### src/rtl/wb_cpu_master.sv
// wb_cpu_master: bridges the J1 CPU data-memory port onto a pipelined Wishbone bus.
// One outstanding transfer at a time. Each CPU request becomes one strobe cycle.
// Hung cycles are aborted after TIMEOUT cycles in REQ+WAIT.
//
// Ports:
//   clk, rst           clock and asynchronous active-high reset
//   cpu_req/we/adr/dat_w  CPU request, sampled only while cpu_rdy=1
//   cpu_rdy            bridge idle; combinational (state == IDLE)
//   cpu_done/err       one-cycle completion pulse; err marks a timeout abort
//   cpu_dat_r          read data, valid with cpu_done on reads
//   wb_*               Wishbone pipelined master interface
module wb_cpu_master #(
  parameter int unsigned AW      = 16,
  parameter int unsigned DW      = 16,
  parameter int unsigned TIMEOUT = 255
) (
  input  logic          clk,
  input  logic          rst,
  input  logic          cpu_req,
  input  logic          cpu_we,
  input  logic [AW-1:0] cpu_adr,
  input  logic [DW-1:0] cpu_dat_w,
  output logic          cpu_rdy,
  output logic          cpu_done,
  output logic          cpu_err,
  output logic [DW-1:0] cpu_dat_r,
  output logic          wb_cyc,
  output logic          wb_stb,
  output logic          wb_we,
  output logic [AW-1:0] wb_adr,
  output logic [DW-1:0] wb_dat_o,
  input  logic [DW-1:0] wb_dat_i,
  input  logic          wb_ack,
  input  logic          wb_stall
);

  localparam int unsigned CntW = $clog2(TIMEOUT + 1);
  localparam logic [CntW-1:0] TermCnt = CntW'(TIMEOUT - 1);
  localparam logic [CntW-1:0] MaxCnt  = CntW'(TIMEOUT);

  typedef enum logic [1:0] {StIdle, StReq, StWait} state_e;

  state_e        state_q, state_d;
  logic [CntW-1:0] cnt_q, cnt_d;
  logic          cyc_q, cyc_d;
  logic          stb_q, stb_d;
  logic          we_q, we_d;
  logic [AW-1:0] adr_q, adr_d;
  logic [DW-1:0] dat_o_q, dat_o_d;
  logic          done_q, done_d;
  logic          err_q, err_d;
  logic [DW-1:0] dat_r_q, dat_r_d;
  logic          term;
  logic [CntW-1:0] cnt_inc;

  assign term    = (cnt_q == TermCnt);
  // Saturate rather than wrap; the FSM leaves REQ/WAIT before this matters.
  assign cnt_inc = (cnt_q == MaxCnt) ? cnt_q : cnt_q + CntW'(1);

  always_comb begin
    state_d = state_q;
    cnt_d   = cnt_q;
    cyc_d   = cyc_q;
    stb_d   = stb_q;
    we_d    = we_q;
    adr_d   = adr_q;
    dat_o_d = dat_o_q;
    done_d  = 1'b0;
    err_d   = 1'b0;
    dat_r_d = dat_r_q;
    unique case (state_q)
      StIdle: begin
        cyc_d = 1'b0;
        stb_d = 1'b0;
        if (cpu_req) begin
          we_d    = cpu_we;
          adr_d   = cpu_adr;
          dat_o_d = cpu_dat_w;
          cyc_d   = 1'b1;
          stb_d   = 1'b1;
          cnt_d   = '0;
          state_d = StReq;
        end
      end
      StReq: begin
        // Acks are not legal before acceptance, so only stall and timeout matter here.
        if (term) begin
          cyc_d   = 1'b0;
          stb_d   = 1'b0;
          done_d  = 1'b1;
          err_d   = 1'b1;
          dat_r_d = '0;
          state_d = StIdle;
        end else begin
          cnt_d = cnt_inc;
          if (!wb_stall) begin
            stb_d   = 1'b0;
            state_d = StWait;
          end
        end
      end
      StWait: begin
        // An ack on the terminal-count cycle still completes normally.
        if (wb_ack) begin
          cyc_d   = 1'b0;
          done_d  = 1'b1;
          if (!we_q) dat_r_d = wb_dat_i;
          state_d = StIdle;
        end else if (term) begin
          cyc_d   = 1'b0;
          stb_d   = 1'b0;
          done_d  = 1'b1;
          err_d   = 1'b1;
          dat_r_d = '0;
          state_d = StIdle;
        end else begin
          cnt_d = cnt_inc;
        end
      end
      default: state_d = StIdle;
    endcase
  end

  always_ff @(posedge clk or posedge rst) begin
    if (rst) begin
      state_q <= StIdle;
      cnt_q   <= '0;
      cyc_q   <= 1'b0;
      stb_q   <= 1'b0;
      we_q    <= 1'b0;
      adr_q   <= '0;
      dat_o_q <= '0;
      done_q  <= 1'b0;
      err_q   <= 1'b0;
      dat_r_q <= '0;
    end else begin
      state_q <= state_d;
      cnt_q   <= cnt_d;
      cyc_q   <= cyc_d;
      stb_q   <= stb_d;
      we_q    <= we_d;
      adr_q   <= adr_d;
      dat_o_q <= dat_o_d;
      done_q  <= done_d;
      err_q   <= err_d;
      dat_r_q <= dat_r_d;
    end
  end

  assign cpu_rdy   = (state_q == StIdle);
  assign cpu_done  = done_q;
  assign cpu_err   = err_q;
  assign cpu_dat_r = dat_r_q;
  assign wb_cyc    = cyc_q;
  assign wb_stb    = stb_q;
  assign wb_we     = we_q;
  assign wb_adr    = adr_q;
  assign wb_dat_o  = dat_o_q;

endmodule

### config.mk
export PLATFORM = ihp-sg13g2
export DESIGN_NAME = wb_cpu_master
export DESIGN_NICKNAME = d
export VERILOG_FILES = /design/src/rtl/wb_cpu_master.sv
export SDC_FILE = /design/constraint.sdc
export NUM_CORES = 1
export LEC_CHECK = 0
export ABC_AREA = 1
export ABC_CLOCK_PERIOD_IN_PS = 3050
export BUFFER_PORTS_ARGS = -buffer_cell sg13g2_buf_2
export CORE_MARGIN = 20
export CORE_UTILIZATION = 54
export CTS_CLUSTER_SIZE = 4
export DETAILED_ROUTE_END_ITERATION = 8
export GPL_TIMING_DRIVEN = 0
export MAX_ROUTING_LAYER = Metal4
export PLACE_DENSITY = 0.87
export SETUP_SLACK_MARGIN = 0.05
export SLEW_MARGIN = 20
export SYNTH_ARGS = -nofsm -noshare
export SYNTH_HDL_FRONTEND = slang
export SYNTH_SLANG_ARGS = --single-unit
export TNS_END_PERCENT = 1
### constraint.sdc
create_clock -name clk -period 3.05 [get_ports clk]
set_clock_uncertainty 0.05 [all_clocks]
set_input_delay 0.61 -clock clk [delete_from_list [all_inputs] [get_ports clk]]
set_output_delay 0.61 -clock clk [all_outputs]
set_load 0.03 [all_outputs]
==> impl_metrics.py, run 1 <==
metrics = {
    "floorplanning": {
        "die_area_um2": 18500,
        "initial_core_util_pct": 57.4,
        "die_h_um": 136,
        "core-area_um2": 8670,
        "num_rows": 24,
        "ios": 108,
        "die_x_um": 136,
        "taps": 0,
    },
    "timing": {
        "drv_slew": 0,
        "tns_ps": 0,
        "fin_crit_sh_pct": 48.9,
        "tightest_slew_ps": 252,
        "hold_violations": 0,
        "drv_fanout": 1,
        "grt_setup_unrepaired": "no",
        "max_freq_mhz": 671,
        "slew_headroom_pct": 90.0,
        "fin_crit_ps": 1490,
        "setup_viol": 0,
    },
    "critical_path": {
        "crit_fanout": 6,
        "cp.arrival_ps": 830,
        "critical_path_class": "reg -> out",
        "end_kind": "primary output",
        "cp-start-kind": "flop",
        "required_ps": 2390,
    },
    "yosys": {
        "ys_ff_latch": 63,
        "syn_inst": 235,
        "yosys-top-cells-area": "dfrbpq_1 62%, mux2_1 12%, nand2_1 6.7%, nand2_2 5.5%, buf_4 1.7%",
        "syn-num-nets": 289,
        "synth-compound-area-share_pct": 2.44,
        "syn_area_um2": 4980,
        "synth_top_area_share_pct": 62.0,
        "synth_area_leader_cell": "dfrbpq_1",
        "synthMuxAreaShare_pct": 12.0,
        "synth_ff_type": "dfrbpq_1",
        "ys_warn_count": 1,
        "synth_comb_area_leader": "simple AND/OR/NAND/NOR gates",
        "synth.distinct_cells": 24,
        "synth-simple-area-share_pct": 17.6,
        "ys_seq_area_share_pct": 62.0,
        "avgSynthCellArea_um2": 21.2,
        "synth_xor_area_share_pct": 0.583,
    },
    "pwr": {
        "power_uw": 3450,
        "p_leak_uw": 0.191,
        "vdd.ir_drop.worst_v": 0.00551,
        "p_per_area_nw_per_um2": 533,
    },
    "cells_and_area": {
        "antenna_cells": 0,
        "nets": 433,
        "layout-drive-gt1-share_pct": 43.9,
        "final_util_pct": 74.7,
        "layout_commonest_cell": "buf_2",
        "area_growth_pct": 30.1,
        "final_cell_mix": "107 x buf_2, 63 x dfrbpq_1, 46 x nand2_1",
        "fillerInstances": 363,
    },
    "clocking": {
        "ctsRootBufferMaster": "buf_4",
        "cts_tree": "done",
        "cts.repair.resized": 0,
        "cts_setup_buffers": 0,
        "clk_latency_ps": 330,
        "cts_made_buffers": 17,
        "clk_pin_slew_ps": 30,
        "clk_path_buf_depth": 2,
        "htree_levels": 4,
        "cts_sinks": 63,
        "holdBufCountCts": 0,
    },
    "placement": {
        "gp_congestion": 0.716,
        "io_buffer_count": 107,
        "hpwl_mm": 8.16,
    },
    "global_routing": {
        "grt_overflow_total": 0,
        "grt_pass1_wl_mm": 15.0,
        "grt_pass1_vias": 2267,
        "antenna_found_initial": 0,
        "grtUsageTotal_pct": 10.7,
        "grt_max_degree": 17,
    },
    "drt": {
        "drc": 0,
        "num_vias": 2011,
        "ant_nets": 0,
        "drt_first_pass_iters": 4,
        "wl_mm": 10.0,
        "drtIter0Drc": 93,
        "drt-vias-per-instance": 5.32,
        "wl_per_cell_um": 26.5,
    },
    "worst_hold_path": {
        "min_path_type": "reg -> reg",
    },
    "run_status": {
        "outcome": "finished with violations",
        "violations": "fanout limit",
    },
    "job": {
        "maxCapViolations": 0,
    },
}
==> cells by family (layout without fill, tap and decap cells) <==
family                 after synthesis  in the layout
multiplexers                        33             33
AO/OA/AOI/OAI                       13             13
XOR/XNOR                             2              2
buffers and inverters               23            166
flip-flops                          63             63
AND/OR/NAND/NOR                    101            101
==> registers in the layout, indices dropped and copies added, names as in the netlist <==
signal / count
wb_cyc: 1
wb_we: 1
wb_dat_o: 16
cpu_dat_r: 16
state_q: 2
wb_stb: 1
cpu_err: 1
cpu_done: 1
wb_adr: 16
cnt_q: 8
==> area by class of cell <==
| cell class | count | area [um2] | area share, % |
|---|---|---|---|
| Clock inverter | 1 | 5.44 | 0.0841 |
| Sequential cell | 63 | 3090 | 47.7 |
| Multi-Input combinational cell | 149 | 1630 | 25.1 |
| Clock buffer | 17 | 392 | 6.05 |
| Inverter | 14 | 83.5 | 1.29 |
| Buffer | 9 | 180 | 2.77 |
| Timing Repair Buffer | 125 | 1100 | 17.0 |
==> report_power, final <==
| part | internal (uW) | switching (uW) | total [uW] |
|---|---|---|---|
| Combinational | 471 | 626 | 1100 |
| Sequential | 1600 | 133 | 1740 |
| Clock | 395 | 220 | 615 |
==> synthesized netlist by cell type, types with 2 or more instances <==
library cell / instances
nor2_2: 4
dfrbpq_1: 63
nand2_2: 25
nand4_1: 2
a21oi_1: 7
nand3_1: 5
buf_8: 2
nor2_1: 11
nand2_1: 46
mux2_1: 33
o21ai_1: 5
inv_1: 12
buf_4: 6
nor2b_1: 4
==> critical path, stage by stage, from the launching register on <==
cell      delay (ps)
dfrbpq_1         220
nor2_1           130
buf_2            150
==> metal layers <==
layer	wire length, um	vias to the layer above	GRT usage (%)
Metal5	0	-	-
Metal4	48	0	0
Metal3	4510	14	12.5
Metal2	5480	902	19.0
Metal1	-	1095	-
==> path summary, 6_finish.rpt <==
kind                               from             to  slack [ps]  depth (start not counted)
max                          state_q[0]        cpu_rdy        1560                          2
max reg2reg                  state_q[0]      wb_adr[4]        1590                          7
min reg2reg                cpu_dat_r[5]   cpu_dat_r[5]         240                          2
min                        cpu_dat_r[5]   cpu_dat_r[5]         240                          2
max in group asynchronous           rst  cpu_dat_r[12]        1660                          6
min in group asynchronous           rst   wb_dat_o[14]         710                          4
==> stage by stage <==
step	instances	hold slack (ps)	worst slack [ps]	area, um2
after floorplan	235	212	1080	4980
after global placement	342	224	682	5950
after detailed placement	360	227	1230	6080
after CTS	378	237	1560	6480
after global routing	378	249	1470	6480
final	378	236	1560	6480
(Power assumes the default switching activity.)
==> run 2: changes to the inputs <==
--- a/config.mk
+++ b/config.mk
@@ -5,16 +5,16 @@
 export SDC_FILE = /design/constraint.sdc
 export NUM_CORES = 1
 export LEC_CHECK = 0
-export ABC_AREA = 1
-export ABC_CLOCK_PERIOD_IN_PS = 3050
+export ABC_AREA = 0
+export ABC_CLOCK_PERIOD_IN_PS = 1500
 export BUFFER_PORTS_ARGS = -buffer_cell sg13g2_buf_2
 export CORE_MARGIN = 20
-export CORE_UTILIZATION = 54
+export CORE_UTILIZATION = 50
 export CTS_CLUSTER_SIZE = 4
 export DETAILED_ROUTE_END_ITERATION = 8
 export GPL_TIMING_DRIVEN = 0
 export MAX_ROUTING_LAYER = Metal4
-export PLACE_DENSITY = 0.87
+export PLACE_DENSITY = 0.81
 export SETUP_SLACK_MARGIN = 0.05
 export SLEW_MARGIN = 20
 export SYNTH_ARGS = -nofsm -noshare
==> constraint.sdc (replaced) <==
create_clock -name clk -period 1.5 [get_ports clk]
set_clock_uncertainty 0.05 [all_clocks]
set_input_delay 0.3 -clock clk [delete_from_list [all_inputs] [get_ports clk]]
set_output_delay 0.3 -clock clk [all_outputs]
set_load 0.03 [all_outputs]
==> impl_metrics.py, run 2 <==
metrics = {
    "floorplanning": {
        "ios": 108,
        "taps": 0,
        "die_area_um2": 19400,
        "die_h_um": 139,
        "die_x_um": 139,
        "num_rows": 25,
        "initial_core_util_pct": 52.7,
        "core-area_um2": 9340,
    },
    "yosys": {
        "synth_ff_type": "dfrbpq_1",
        "ys_ff_latch": 63,
        "syn_inst": 229,
        "ys_top_cells_by_count": "63 x dfrbpq_1, 34 x mux2_1, 26 x o21ai_1",
        "syn-num-nets": 283,
        "avgSynthCellArea_um2": 21.5,
        "syn_area_um2": 4930,
        "synth_top_area_share_pct": 62.6,
        "yosys-top-cells-area": "dfrbpq_1 63%, mux2_1 13%, o21ai_1 4.8%, inv_1 2.8%, nand2_1 1.8%",
        "yosysMostFrequentCell": "dfrbpq_1",
        "synth.distinct_cells": 27,
        "synth_area_leader_cell": "dfrbpq_1",
        "ys_warn_count": 1,
        "ys_seq_area_share_pct": 62.6,
    },
    "timing": {
        "setup_viol": 0,
        "fin_crit_sh_pct": 93.3,
        "finalWorstSetupSlack_ps": 101,
        "slew_headroom_pct": 90.1,
        "max_freq_mhz": 715,
        "fin_crit_ps": 1400,
        "tightest_slew_ps": 248,
        "tns_ps": 0,
        "drv_slew": 0,
        "drv_fanout": 1,
        "grt_setup_unrepaired": "yes",
        "hold_violations": 0,
    },
    "critical_path": {
        "crit_fanout": 8,
        "r2r_slack_ps": 100,
        "critical_path_class": "reg -> reg",
        "end_kind": "flop",
        "required_ps": 1650,
        "cp.arrival_ps": 1550,
        "cp-start-kind": "flop",
    },
    "placement": {
        "io_buffer_count": 107,
        "gp_congestion": 0.696,
        "dp_slack_ps": -179,
        "placed_cell_area_um2": 6040,
        "hpwl_mm": 8.25,
        "placed_cells_incl_taps": 355,
    },
    "global_routing": {
        "grt_pass1_wl_mm": 15.6,
        "grt_overflow_total": 0,
        "grtUsageTotal_pct": 10.2,
        "antenna_found_initial": 0,
        "grt_max_degree": 17,
        "grt_pass1_vias": 2208,
    },
    "clocking": {
        "cts_made_buffers": 17,
        "cts_tree": "done",
        "clk_latency_ps": 320,
        "clk_path_buf_depth": 2,
        "ctsRootBufferMaster": "buf_4",
        "cts_sinks": 63,
        "htree_levels": 4,
        "clk_pin_slew_ps": 30,
    },
    "cells_and_area": {
        "area_growth_pct": 31.8,
        "final_area_um2": 6500,
        "layout_commonest_cell": "buf_2",
        "antenna_cells": 0,
        "layout-drive-gt1-share_pct": 41.1,
        "nets": 432,
        "final_util_pct": 69.5,
        "final_cell_mix": "115 x buf_2, 63 x dfrbpq_1, 34 x mux2_1",
        "fin_cells": 377,
    },
    "drt": {
        "drt-vias-per-instance": 5.50,
        "num_vias": 2072,
        "drt_first_pass_iters": 4,
        "wl_per_cell_um": 27.5,
        "drtIter0Drc": 111,
        "drc": 0,
        "ant_nets": 0,
        "wl_mm": 10.4,
    },
    "pwr": {
        "p_per_area_nw_per_um2": 1110,
        "p_leak_uw": 0.234,
        "vdd.ir_drop.worst_v": 0.00586,
    },
    "run_status": {
        "outcome": "finished with violations",
        "violations": "fanout limit",
    },
    "job": {
        "maxCapViolations": 0,
    },
    "worst_hold_path": {
        "min_path_type": "in -> reg",
    },
}
## run 2: layout make-up
cell class                      instances  area, um2
Clock inverter                          1       5.44
Buffer                                 10        171
Multi-Input combinational cell        130       1530
Inverter                               26        145
Fill cell                             406       2850
Timing Repair Buffer                  130       1160
Clock buffer                           17        392
Sequential cell                        63       3090
## run 2: worst paths after layout
path,endpoint,startpoint,cells after the start
worst max-delay path,cnt_q[6],state_q[1],8
worst min-delay path,cpu_dat_r[7],wb_dat_i[7],3
worst max register to register,cnt_q[6],state_q[1],8
worst min register to register,cnt_q[7],cnt_q[7],2
max in group asynchronous,cpu_dat_r[9],rst,5
min in group asynchronous,cpu_err,rst,3
## run 2: where the power goes
part           switching, uW  internal [uW]  total, uW
clock network            441            802       1240
registers                261           3320       3580
logic                   1370           1020       2390
## run 2: cell families (layout without fill, tap and decap cells)
kind of cell / Yosys count / count (layout) / synth area share [%]
xor+xnor: 1 / 1 / 0.295
compound gates: 40 / 40 / 7.66
buf+inv: 36 / 184 / 6.37
simple gates: 55 / 55 / 10.5
mux: 34 / 34 / 12.5
flops: 63 / 63 / 62.6
## run 2: per-stage QoR
step	hold slack, ps	power [uW]
6_report	89.3	7200
5_1_grt	63.7	7510
4_1_cts	71.4	7240
3_5_place_dp	240	5970
3_3_place_gp	236	5860
2_1_floorplan	220	5080
## run 2: metal layers
layer,up-vias,wire (um),GRT usage [%],share of wire [%]
Metal2,925,5600,19.0,54
Metal5,-,0,-,0
Metal3,28,4540,11.3,44
Metal4,0,212,0,2.0
Metal1,1119,-,-,-
## run 2: repair_timing
action	4_1_cts	5_1_grt
hold buffers	0	0
pin swaps	1	1
gates resized for setup	4	6
setup buffers	1	3
setup endpoints to repair	32	39
## run 2: critical path: stages, from the launching register on
cell and delay [ps]:
dfrbpq_1 170, buf_2 80, buf_1 170, nand2b_2 100, o21ai_1 130, buf_2 120
buf_1 170, nand4_1 150, mux2_1 160
